**config.mk**
```make
export PLATFORM = asap7
export DESIGN_NAME = ecall_service_unit_flat
export DESIGN_NICKNAME = d
export VERILOG_FILES = /design/src/rtl/ecall_service_unit_if.sv /design/src/rtl/ecall_service_unit.sv /design/src/flat_wrapper.sv
export SDC_FILE = /design/constraint.sdc
export NUM_CORES = 1
export LEC_CHECK = 0
export ABC_AREA = 0
export BUFFER_PORTS_ARGS = -buffer_cell BUFx2_ASAP7_75t_R
export CAP_MARGIN = 25
export CORE_UTILIZATION = 44
export CORNER = WC
export DETAILED_ROUTE_END_ITERATION = 6
export PLACE_DENSITY = 0.87
export REMOVE_ABC_BUFFERS = 1
export SYNTH_ARGS = -nofsm -noshare
export SYNTH_HDL_FRONTEND = slang
export SYNTH_SLANG_ARGS = --single-unit
```
**constraint.sdc**
```tcl
# times in ps, capacitances in fF
create_clock -name clk -period 470 [get_ports clk]
set_input_delay 70.5 -clock clk [delete_from_list [all_inputs] [get_ports clk]]
set_output_delay 70.5 -clock clk [all_outputs]
set_load 0.5 [all_outputs]
```
**src/rtl/ecall_service_unit_if.sv**
```systemverilog
// CPU-side connection of the ecall service unit: request, operands, stall and x10 write-back.
interface ecall_service_unit_if;
    logic        ecall;
    logic [31:0] a7_val;
    logic [31:0] a0_val;
    logic        stall;
    logic        wb_en;
    logic [4:0]  wb_sel;
    logic [31:0] wb_data;

    // Core / decoder side
    modport master (
        output ecall, a7_val, a0_val,
        input  stall, wb_en, wb_sel, wb_data
    );

    // Service unit side
    modport slave (
        input  ecall, a7_val, a0_val,
        output stall, wb_en, wb_sel, wb_data
    );
endinterface

```
**src/rtl/ecall_service_unit.sv**
```systemverilog
// Services ECALL requests: print int/char to a display register, read switches into x10,
// and halt. Stalls the single-cycle core until the service finishes.
module ecall_service_unit #(
    parameter int unsigned SW_WIDTH  = 16,
    parameter int unsigned DISP_HOLD = 4
) (
    input  logic                clk,
    input  logic                rst_n,
    ecall_service_unit_if.slave cpu,
    input  logic [SW_WIDTH-1:0] switches,
    input  logic                confirm,
    output logic [31:0]         disp_value,
    output logic [1:0]          disp_mode,
    output logic                halted
);

    localparam int unsigned CntW = $clog2(DISP_HOLD) + 1;
    localparam logic [CntW-1:0] CntLast = CntW'(DISP_HOLD - 1);

    localparam logic [31:0] SvcPrintInt  = 32'd1;
    localparam logic [31:0] SvcReadInt   = 32'd5;
    localparam logic [31:0] SvcExit      = 32'd10;
    localparam logic [31:0] SvcPrintChar = 32'd11;

    localparam logic [1:0] ModeBlank = 2'd0;
    localparam logic [1:0] ModeInt   = 2'd1;
    localparam logic [1:0] ModeChar  = 2'd2;

    typedef enum logic [1:0] {StIdle, StPrint, StRead, StHalt} state_e;

    state_e          state_q, state_d;
    logic [CntW-1:0] cnt_q, cnt_d;
    logic [31:0]     disp_value_q, disp_value_d;
    logic [1:0]      disp_mode_q, disp_mode_d;
    logic            halted_q, halted_d;
    logic            known_code;

    assign known_code = (cpu.a7_val == SvcPrintInt) || (cpu.a7_val == SvcPrintChar) ||
                        (cpu.a7_val == SvcReadInt)  || (cpu.a7_val == SvcExit);

    // State register, hold counter and display/halt registers
    always_ff @(posedge clk or negedge rst_n) begin
        if (!rst_n) begin
            state_q      <= StIdle;
            cnt_q        <= '0;
            disp_value_q <= '0;
            disp_mode_q  <= ModeBlank;
            halted_q     <= 1'b0;
        end else begin
            state_q      <= state_d;
            cnt_q        <= cnt_d;
            disp_value_q <= disp_value_d;
            disp_mode_q  <= disp_mode_d;
            halted_q     <= halted_d;
        end
    end

    // Next-state logic; operands are only sampled on the IDLE -> service edge
    always_comb begin
        state_d      = state_q;
        cnt_d        = cnt_q;
        disp_value_d = disp_value_q;
        disp_mode_d  = disp_mode_q;
        halted_d     = halted_q;
        case (state_q)
            StIdle: begin
                if (cpu.ecall) begin
                    case (cpu.a7_val)
                        SvcPrintInt: begin
                            state_d      = StPrint;
                            cnt_d        = '0;
                            disp_value_d = cpu.a0_val;
                            disp_mode_d  = ModeInt;
                        end
                        SvcPrintChar: begin
                            state_d      = StPrint;
                            cnt_d        = '0;
                            disp_value_d = {24'b0, cpu.a0_val[7:0]};
                            disp_mode_d  = ModeChar;
                        end
                        SvcReadInt: state_d = StRead;
                        SvcExit: begin
                            state_d  = StHalt;
                            halted_d = 1'b1;
                        end
                        default: ;
                    endcase
                end
            end
            StPrint: begin
                if (cnt_q == CntLast) begin
                    state_d = StIdle;
                end else begin
                    cnt_d = cnt_q + 1'b1;
                end
            end
            StRead: begin
                if (confirm) begin
                    state_d = StIdle;
                end
            end
            StHalt: ;
            default: state_d = StIdle;
        endcase
    end

    // Outputs: stall and the one-cycle x10 write on read completion
    always_comb begin
        cpu.stall   = 1'b0;
        cpu.wb_en   = 1'b0;
        cpu.wb_data = '0;
        case (state_q)
            StIdle:  cpu.stall = cpu.ecall && known_code;
            StPrint: cpu.stall = (cnt_q != CntLast);
            StRead: begin
                if (confirm) begin
                    cpu.wb_en   = 1'b1;
                    cpu.wb_data = 32'(switches);
                end else begin
                    cpu.stall = 1'b1;
                end
            end
            StHalt:  cpu.stall = 1'b1;
            default: cpu.stall = 1'b0;
        endcase
    end

    assign cpu.wb_sel = 5'd10;
    assign disp_value = disp_value_q;
    assign disp_mode  = disp_mode_q;
    assign halted     = halted_q;

endmodule

```
**src/flat_wrapper.sv**
```systemverilog
// flat-port wrapper written by rule: the top's interface ports become plain ports
module ecall_service_unit_flat 
#(
    parameter int unsigned SW_WIDTH  = 16,
    parameter int unsigned DISP_HOLD = 4
)
  (clk, rst_n, switches, confirm, disp_value, disp_mode, halted, cpu_ecall, cpu_a7_val, cpu_a0_val, cpu_stall, cpu_wb_en, cpu_wb_sel, cpu_wb_data);
  ecall_service_unit_if cpu_i ();
  input  logic clk;
  input  logic rst_n;
  input  logic [SW_WIDTH-1:0] switches;
  input  logic confirm;
  output logic [31:0] disp_value;
  output logic [1:0] disp_mode;
  output logic halted;
  input wire logic [$bits(cpu_i.ecall)-1:0] cpu_ecall;
  input wire logic [$bits(cpu_i.a7_val)-1:0] cpu_a7_val;
  input wire logic [$bits(cpu_i.a0_val)-1:0] cpu_a0_val;
  output wire logic [$bits(cpu_i.stall)-1:0] cpu_stall;
  output wire logic [$bits(cpu_i.wb_en)-1:0] cpu_wb_en;
  output wire logic [$bits(cpu_i.wb_sel)-1:0] cpu_wb_sel;
  output wire logic [$bits(cpu_i.wb_data)-1:0] cpu_wb_data;
  assign cpu_i.ecall = cpu_ecall;
  assign cpu_i.a7_val = cpu_a7_val;
  assign cpu_i.a0_val = cpu_a0_val;
  assign cpu_stall = cpu_i.stall;
  assign cpu_wb_en = cpu_i.wb_en;
  assign cpu_wb_sel = cpu_i.wb_sel;
  assign cpu_wb_data = cpu_i.wb_data;
  ecall_service_unit #(.SW_WIDTH(SW_WIDTH), .DISP_HOLD(DISP_HOLD)) u_core (.clk(clk), .rst_n(rst_n), .cpu(cpu_i), .switches(switches), .confirm(confirm), .disp_value(disp_value), .disp_mode(disp_mode), .halted(halted));
endmodule
```
# --- Word level (Yosys, flattened, before mapping) ---
# Cells that the tools add are included.
# Widths: inputs -> output; s select.
op_classes:
  add_sub_neg: 1
  multipliers: 0
  div: 0
  n_lt_le_gt_ge: 0
  eq_ne: 15
  shift: 0
  n_mux: 17
  n_bitwise: 0
  n_reduce_logical: 13
ops:
  columns: ["operator", "n"]
  rows:
  - ["$eq 32x4->1 const B", 2]
  - ["$pmux 32 s2", 1]
  - ["$eq 32x1->1 const B", 1]
  - ["$eq 32x3->1 const B", 1]
  - ["$mux 32", 1]
  - ["$mux 16", 1]
  - ["$pmux 2 s3", 2]
  - ["$mux 3", 3]
  - ["$ne 2x2->1 const B", 4]
  - ["$mux 2", 3]
  - ["$pmux 3 s2", 1]
  - ["$reduce_and 3->1", 2]
  - ["$reduce_and 5->1", 1]
  - ["$eq 2x2->1 const B", 2]
  - ["$ne 4x2->1 const B", 1]
  - ["$pmux 1 s4", 1]
  - ["$pmux 2 s2", 1]
  - ["$reduce_and 4->1", 1]
  - ["$reduce_bool 2->1", 2]
  - ["$add 3x1->3 const B", 1]
  - ["$eq 3x2->1 const B", 1]
  - ["$logic_or 1x1->1", 3]
  - ["$mux 1", 3]
  - ["$ne 3x2->1 const B", 1]
  - ["6 further kinds", 6]
totals:
  reg_bits: 40
  latchBits: 0
  ramBits: 0
  romBits: 0
  in_bits: 84
  out_inout_bits: 74
  elab_cells: 51
  n_memories: 0

# --- Longest topological paths before layout ---
# Gate-level depths: netlist of the first run.
logic_depth:
  ltp_word: 6
  ltp_mapped: 6
  mapped_depth_nobuf: 5

# --- Worst setup path after synthesis of the first run ---
# No wires, ideal clock.
synth_timing:
  kind: "input-to-reg"
  startpoint: "input cpu_a7_val[7]"
  endpoint: "register u_core.disp_value_q[30], in the netlist u_core.disp_value[30]"
  setup_time_ps: 34.4
  arrival_time_ps: 393.2
  required_time_ps: 435.6
  path_slack_ps: 42.5
  path_stages: 6
  n_path_buf: 1
  cell_sequence: "OR4x1 > OR4x1 > INVx2 > AND4x2 > BUFx6f > AO22x2"
synth_between:
  elab_chain_len: 3
  word_cells_on_any_way: 5
  cone_classes: "2 x eq/ne; 1 x mux; 2 x reduce/logical"
synth_lines:
  columns: ["item", "line", "source"]
  rows:
  - ["from (decl)", "flat_wrapper.sv:17", "input wire logic [$bits(cpu_i.a7_val)-1:0] cpu_a7_val;"]
  - ["$eq 32x4->1 or $eq 32x1->1 (tied branches)", "ecall_service_unit.sv:68", "case (cpu.a7_val)"]
  - ["$reduce_bool 2->1 (no line)", null, null]
  - ["$reduce_and 3->1 (no line)", null, null]
  - ["to (signal assigned)", "ecall_service_unit.sv:52", "disp_value_q <= disp_value_d;"]
  - ["to (decl)", "ecall_service_unit.sv:33", "logic [31:0] disp_value_q, disp_value_d;"]
# Parallel ways exist; a longest one is shown, timed or not. The select of a mux whose other input is x is not followed.
# A chain may end at the register's enable or synchronous reset.

# --- Final worst setup path of the first run ---
layout_timing:
  startpoint: "register u_core.state_q[1]"
  endpoint: "output cpu_stall"
layout_between:
  elab_chain_len: 2
  word_cells_on_any_way: 5
  cone_classes: "3 x eq/ne; 1 x mux; 1 x reduce/logical"
layout_lines:
  columns: ["item", "line", "source"]
  rows:
  - ["from (decl)", "ecall_service_unit.sv:31", "state_e state_q, state_d;"]
  - ["from (signal assigned)", "ecall_service_unit.sv:44", "state_q <= StIdle;"]
  - ["from (signal assigned)", "ecall_service_unit.sv:50", "state_q <= state_d;"]
  - ["$eq 2x2->1 (tied with other cells)", "ecall_service_unit.sv:112", "case (state_q)"]
  - ["$pmux 1 s4 *", "ecall_service_unit.sv:112", null]
  - ["to (decl)", "flat_wrapper.sv:19", "output wire logic [$bits(cpu_i.stall)-1:0] cpu_stall;"]
# Mark *: on every way between the ends. The rest lies on a longest branch, timed or not.

==> key figures, run 1 <==
Status
  • Outcome: finished clean

Placement
  • Gpl congestion: 0.523
  • DPL Wire Length: 616 um
  • Port bufs: 136
  • Pre-CTS setup slack: between 20 and 25 ps

Logic synthesis
  • Post-synthesis xor/xnor area fraction: 0.520%
  • Adder-Cell Fraction of Synth Area: 0%
  • Sequential share of the synthesized area: 49.1%
  • Post-synthesis compound-gate area fraction: 21.5%
  • Async SR Flop Fraction: 100%
  • Post-synthesis cell count: ~220
  • Mean Syn Cell Area: ~0.14 sq um
  • Largest family of logic cells by synthesized area: compound AO/OA/AOI/OAI gates
  • Yosys warnings: 1
  • #FFs+latches synth: 40
  • Most used DFF post-synth: DFFASRHQNx1
  • Synth Cell Area: about 31 sq um
  • Fraction of the mapped netlist area in simple logic gates: 15.0%
  • Synth cell types: 28

Timing
  • Hold slack: 10.7 ps
  • Crit share post-route: 93.8%
  • Max Transition Viols Final: 0
  • Worst Tran Pin Value: 260 ps
  • Final min period: 441 ps
  • Fmax: 2270 MHz
  • Final hold vios: 0
  • Worst setup margin: 29.1 ps
  • Worst rel slew slack: about a fifth
  • Final Skew: approximately 7.3 ps
  • RSZ-0062 raised after global routing: false
  • Final setup viols: 0

Finish
  • Nets@finish: a little under 500
  • Register Area: between 15 and 20 sq um
  • N_diodes: 0
  • Layout cell share with drive strength beyond 1: ~52%
  • Area growth from synthesis to layout: 44.0%
  • Filler cells: 387
  • Post-layout util: 66.0%
  • Multi-input logic area: 11.5 sq um

Worst setup path
  • Crit start category: register
  • Critical path's most frequent cell: BUFx2
  • Max FO, Critical Path: 5
  • CP bufs+invs: 2
  • CP arrival: approximately 370 ps
  • CP top delay family: simple AND/OR/NAND/NOR gates
  • Worst setup EP type: primary output
  • Slowest stage cell, crit path: DFFASRHQNx1
  • CP peak stage delay: 96 ps
  • Worst EP required: 400 ps
  • CP Cell Sequence: BUFx2, AND3x2, AND2x2, AO21x1, BUFx2
  • Crit Path Category: register to primary output

CTS
  • Num CTS Buffers: 5
  • CTS Buffer Depth: 2
  • CTS tree: built
  • Clk slew on worst S/H paths: roughly 53 ps
  • H-tree Lvls: 2
  • Root buf cell: BUFx2
  • Worst-skew pair later-pin latency: 78 ps
  • Sink Count: 40

Routing
  • DR pass1 iterations: 2
  • DR DRC count: 0
  • WL final: roughly 740 um
  • Routed WL per cell: 1.61 um
  • Routed vias: 2644
  • Drt initial violations: 42
  • Final ANT Viol Nets: 0
  • Avg Vias per Cell: a little under 6

Floorplan
  • Die ar.: ~110 sq um
  • Die X: slightly above 10 um
  • Core outline area: 67.4 sq um
  • Initial Utilization: between 40% and 50%
  • Num rows: 30
  • Io pins: 158
  • Die height: 10.4 um

Global routing
  • Number of global-route vias before repair: 2700
  • Largest net degree at the start of global routing: 41
  • GR Overflow Total: 0
  • Global Route Usage Sum: 8.36%
  • Global-route wire length before repair: 1.17 mm

Power
  • Maximum VDD drop: 0.778 mV
  • PD cells: about 2400 nW/um^2
  • Pleak: 529 nW

Run
  • Max_cap viols: 0

Min path
  • Worst min path class: input port to register
## worst reg2reg max path: stages, from the launching register on
cell         delay [ps]
DFFASRHQNx1          96
BUFx2                46
AND3x2               59
AND4x2               57
BUFx6f               41
AO22x2               50
## synth_stat cells (2+ instances only)
| master | n | area share (%) |
|---|---|---|
| AND2x2 | 19 | 5.4 |
| AND3x1 | 4 | 1.1 |
| AO21x1 | 16 | 4.5 |
| AO22x1 | 5 | 2.1 |
| AO22x2 | 19 | 9.0 |
| AOI21x1 | 3 | 1.1 |
| BUFx2 | 27 | 6.4 |
| BUFx6f | 2 | 0.95 |
| DFFASRHQNx1 | 40 | 49 |
| INVx1 | 43 | 6.1 |
| NAND2x1 | 2 | 0.57 |
| NAND3x1 | 2 | 1.0 |
| NOR3x1 | 3 | 1.6 |
| OA21x2 | 9 | 3.0 |
| OAI21x1 | 2 | 0.76 |
| OR2x2 | 2 | 0.57 |
| OR3x1 | 2 | 0.57 |
| OR4x1 | 5 | 1.7 |
| OR5x1 | 4 | 1.5 |
## layout make-up
type                       count  area share [%]
tie                           61            6.00
inverter                      44            4.36
sequential                    40            34.1
timing repair buffer         144            24.0
multi-input combinational    103            26.0
clock buffer                   7            1.61
tap                           60            3.94
## sequential cells by signal (all words and copies together), names as in the netlist
signal,count
u_core.disp_value,32
u_core.cnt_q,3
u_core.disp_mode,2
u_core.state_q,2
u_core.halted,1
## final timing paths
kind | startpoint | to | slack [ps] | depth (start not counted)
setup / recovery | u_core.state_q[1] | cpu_stall | 29 | 5
hold / removal | cpu_a0_val[21] | u_core.disp_value[21] | 11 | 2
setup reg to reg | u_core.state_q[1] | u_core.disp_value[29] | 94 | 5
hold reg to reg | u_core.disp_mode[1] | u_core.disp_mode[1] | 83 | 1
max in group asynchronous | rst_n | u_core.disp_value[12] | 372 | 1
min in group asynchronous | rst_n | u_core.disp_value[31] | 34 | 1
## repair_timing
action,in CTS,in global routing
setup endpoints to repair,11,12
pin swaps,0,0
setup buffers,1,0
resized for setup,1,3
hold buffers,0,0
## power breakdown
group          leakage, nW  internal, mW  switching, mW
Combinational          445        0.0108        0.00960
Clock                 11.3        0.0197         0.0233
Sequential            73.0        0.0430      0.0000872
## cells by family after synthesis
group	after synthesis
buffers and inverters	73
AOI/OAI and AO/OA	56
and+or+nand+nor	46
DFF	40
other	2
xor gates and xnor gates	1
## placed cells by master, fill, tap and decap left out, drive strengths merged
| cell type | Yosys | final |
|---|---|---|
| BUF | 29 | 151 |
| INV | 44 | 44 |
| TIEHI | 1 | 42 |
| DFFASRHQN | 40 | 40 |
| AO22 | 24 | 24 |
| AND2 | 19 | 19 |
| TIELO | 1 | 19 |
| AO21 | 16 | 16 |
| OA21 | 9 | 9 |
| OR4 | 5 | 5 |
| OR5 | 4 | 4 |
| AND3 | 4 | 4 |
| AOI21 | 3 | 3 |
| NOR3 | 3 | 3 |
| NAND3 | 2 | 2 |
| OR3 | 2 | 2 |
| OR2 | 2 | 2 |
| OAI21 | 2 | 2 |
| NAND2 | 2 | 2 |
| AND4 | 2 | 2 |
| XOR2 | 1 | 1 |
| OA22 | 1 | 1 |
| NOR2 | 1 | 1 |
| AO221 | 1 | 1 |
## through the flow
step	TNS, ps	std cells	cell area (sq um)	power [mW]
after floorplan	-444	248	31.2	0.0519
after global placement	0	451	43.5	0.0650
after detailed placement	0	451	43.5	0.0652
after CTS	0	459	44.3	0.107
after global routing	0	459	44.4	0.111
final	0	459	44.4	0.107
## metal layers
layer  routed length [um]  GRT usage (%)  up-vias  share of wire (%)
M7                      0              0        -                  0
M1                      -              -      998                  -
M3                    339           16.2      221                 46
M4                     93           4.80      112                 13
M6                      0              0        0                  0
M5                     81           5.61        0                 11
M2                    223           14.8     1313                 30
No activity file was read; power rests on OpenSTA's default activity.
==> run 2: changes to the inputs <==
--- a/config.mk
+++ b/config.mk
@@ -8,11 +8,12 @@
 export ABC_AREA = 0
 export BUFFER_PORTS_ARGS = -buffer_cell BUFx2_ASAP7_75t_R
 export CAP_MARGIN = 25
-export CORE_UTILIZATION = 44
+export CORE_UTILIZATION = 40
 export CORNER = WC
 export DETAILED_ROUTE_END_ITERATION = 6
-export PLACE_DENSITY = 0.87
+export PLACE_DENSITY = 0.83
 export REMOVE_ABC_BUFFERS = 1
 export SYNTH_ARGS = -nofsm -noshare
 export SYNTH_HDL_FRONTEND = slang
 export SYNTH_SLANG_ARGS = --single-unit
+export TNS_END_PERCENT = 50
==> constraint.sdc (replaced) <==
# times in ps, capacitances in fF
create_clock -name clk -period 400 [get_ports clk]
set_input_delay 60 -clock clk [delete_from_list [all_inputs] [get_ports clk]]
set_output_delay 60 -clock clk [all_outputs]
set_load 0.5 [all_outputs]
==> run 2 against run 1 <==
  * The flow now finishes with violations (setup timing)
  * Count of clock-buffer cells in the layout unchanged
  * Die area increased by 8.0%
  * Clock power increased by 36%
  * Register-to-register slack got worse by 82 ps
  * Sequential power increased by 18%
  * Sequential share of layout area decreased by 3.4 points
  * Global-route usage increased by 0.24 points
  * Critical path depth unchanged
==> key figures, run 2 (synthesis gave the netlist of run 1 again) <==
Status
  • Outcome: finished, violations left (was finished clean)
  • Failing checks: setup timing

Floorplan
  • Io pins: 158 (unchanged)
  • Initial Utilization: 40.8% (was 45.8%)
  • Num rows: 32 (was 30)
  • Die X: 10.8 um (was 10.4 um)
  • Die ar.: 116 sq um (was 108 sq um)
  • Core outline area: 75.6 sq um (was 67.4 sq um)
  • Die height: 10.8 um (was 10.4 um)

CTS
  • CTS tree: built (unchanged)
  • Root buf cell: BUFx2 (unchanged)
  • Clk slew on worst S/H paths: 59 ps (was 53 ps)
  • Sink Count: 40 (unchanged)
  • Worst-skew pair later-pin latency: 80 ps (was 78 ps)
  • CTS Buffer Depth: 2 (unchanged)
  • H-tree Lvls: 2 (unchanged)
  • Num CTS Buffers: 5 (unchanged)

Worst setup path
  • Worst EP required: 340 ps (was 400 ps)
  • FF-to-FF setup slack: 12 ps (was 94 ps)
  • Crit start category: register (unchanged)
  • Max FO, Critical Path: 8 (was 5)
  • CP peak stage delay: 108 ps (was 96 ps)
  • CP top delay family: flip-flops (was simple AND/OR/NAND/NOR gates)
  • Worst setup EP type: primary output (unchanged)
  • CP bufs+invs: 3 (was 2)
  • CP Cell Sequence: INVx1, AND3x4, BUFx6f, AND2x2, BUFx2 (was BUFx2, AND3x2, AND2x2, AO21x1, BUFx2)
  • Crit Path Category: register to primary output (unchanged)
  • CP arrival: 362 ps (was 370 ps)
  • Slowest stage cell, crit path: DFFASRHQNx1 (unchanged)

Timing
  • Crit share post-route: 106%
  • Worst setup margin: -22.2 ps (was 29.1 ps)
  • Hold slack: 3.95 ps (was 10.7 ps)
  • Final min period: around 420 ps
  • RSZ-0062 raised after global routing: true (was false)
  • Final hold vios: 0 (unchanged)
  • Final Skew: 8.71 ps (was 7.28 ps)
  • Final setup viols: 17 (was 0)
  • Worst Tran Pin Value: 269 ps (was 260 ps)
  • Max Transition Viols Final: 0 (unchanged)
  • Worst rel slew slack: 15.8% (was 18.6%)
  • Setup TNS: -265 ps (was 0 ps)
  • Fmax: 2370 MHz

Finish
  • Largest register FFs: 32 (unchanged)
  • Commonest non-fill, non-tap cells in the layout: BUFx2, INVx1, TIEHIx1 (unchanged)
  • Area growth from synthesis to layout: 60.2% (was 44.0%)
  • Filler cells: 394 (was 387)
  • Layout cell share with drive strength beyond 1: 57.0% (was 51.6%)
  • Fin area: 49.4 sq um (was 44.4 sq um)
  • N_diodes: 0 (unchanged)
  • Leading cell type in the layout, fill and taps excluded: BUFx2 (unchanged)
  • Nets@finish: 529 (was 483)

Global routing
  • Global-route wire length before repair: 1.27 mm (was 1.17 mm)
  • GR Overflow Total: 0 (unchanged)
  • Global Route Usage Sum: 8.60% (was 8.36%)
  • Number of global-route vias before repair: 2910 (was 2700)
  • Largest net degree at the start of global routing: 41 (unchanged)

Placement
  • Pre-CTS setup slack: -40.3 ps (was 20.4 ps)
  • Placed inst area: 44.3 sq um (was 43.5 sq um)
  • Gpl congestion: 0.545 (was 0.523)
  • Port bufs: 136 (unchanged)
  • DPL Wire Length: 638 um (was 616 um)

Power
  • Overall power: 0.142 mW (was 0.107 mW)
  • PD cells: 2870 nW/um^2 (was 2410 nW/um^2)
  • Maximum VDD drop: 1.16 mV (was 0.778 mV)
  • Pleak: 646 nW (was 529 nW)

Run
  • Max_cap viols: 0 (unchanged)

Routing
  • DR pass1 iterations: 2 (unchanged)
  • Final ANT Viol Nets: 0 (unchanged)
  • Avg Vias per Cell: 5.63 (was 5.76)
  • Drt initial violations: 64 (was 42)
  • Routed vias: 2869 (was 2644)
  • WL final: 822 um (was 738 um)
  • DR DRC count: 0 (unchanged)
  • Routed WL per cell: 1.61 um (about the same)

Min path
  • Worst min path class: input port to register (unchanged)
[run 2: cell count changes in the layout (fill, tap and decap cells not counted), moves of 2 or more]
cell	before	now
AND2x4	0	8
BUFx10	0	2
BUFx6f	2	11
BUFx8	2	0
BUFx2	145	174
AND2x2	19	11
BUFx3	2	10
[run 2: path summary, 6_finish.rpt]
| path | to | from | cells after the start |
|---|---|---|---|
| max | cpu_wb_data[13] | u_core.state_q[1] | 5 |
| min | u_core.disp_value[7] | cpu_a0_val[7] | 2 |
| max reg2reg | u_core.disp_value[22] | u_core.state_q[1] | 6 |
| min reg2reg | u_core.disp_mode[1] | u_core.disp_mode[1] | 1 |
| max in group asynchronous | u_core.disp_value[4] | rst_n | 1 |
| min in group asynchronous | u_core.state_q[1] | rst_n | 1 |
[run 2: worst reg2reg max path: stages (launching register included)]
cell and delay [ps]:
DFFASRHQNx1 108, BUFx3 42, AND3x4 38, BUFx2 37
NAND3x1 40, BUFx2 54, AO22x2 42
[run 2: cell type report]
| type | instances | area, sq um | area share (%) |
|---|---|---|---|
| clock buffer | 7 | 0.773 | 1.56 |
| clock inverter | 1 | 0.102 | 0.206 |
| inverter | 44 | 1.95 | 3.95 |
| multi-input combinational | 103 | 12.1 | 24.5 |
| sequential | 40 | 15.2 | 30.7 |
| tap | 64 | 1.87 | 3.78 |
| tie | 61 | 2.67 | 5.40 |
| timing repair buffer | 190 | 14.8 | 29.9 |
[run 2: repair_timing]
| item | in CTS | in global routing |
|---|---|---|
| endpoints found under the setup margin | 18 | 17 |
| hold buffers | 24 | 7 |
| setup buffers | 5 | 1 |
| cloned | 2 | 0 |
| resized for setup | 31 | 10 |
| pin swaps | 0 | 4 |
| endpoints found under the hold margin | 24 | 7 |
[run 2: through the flow]
stage	cells	utilization (%)
final	510	65.4
after global routing	510	65.4
after CTS	502	64.1
after detailed placement	463	58.6
after global placement	463	58.6
after floorplan	248	-
[run 2: layer usage]
metal	up-vias	wire length, um	GRT usage (%)	part of all wire (%)
M7	-	0	0	0
M6	0	0	0	0
M5	0	71	4.37	8.6
M4	91	107	4.46	13
M3	251	401	17.9	49
M2	1436	241	15.5	29
M1	1091	-	-	-
[run 2: power by group]
part,switching (mW),leakage (nW),internal (mW)
combinational,0.0137,558,0.0188
sequential,0.000132,73.0,0.0505
clock,0.0304,15.0,0.0278
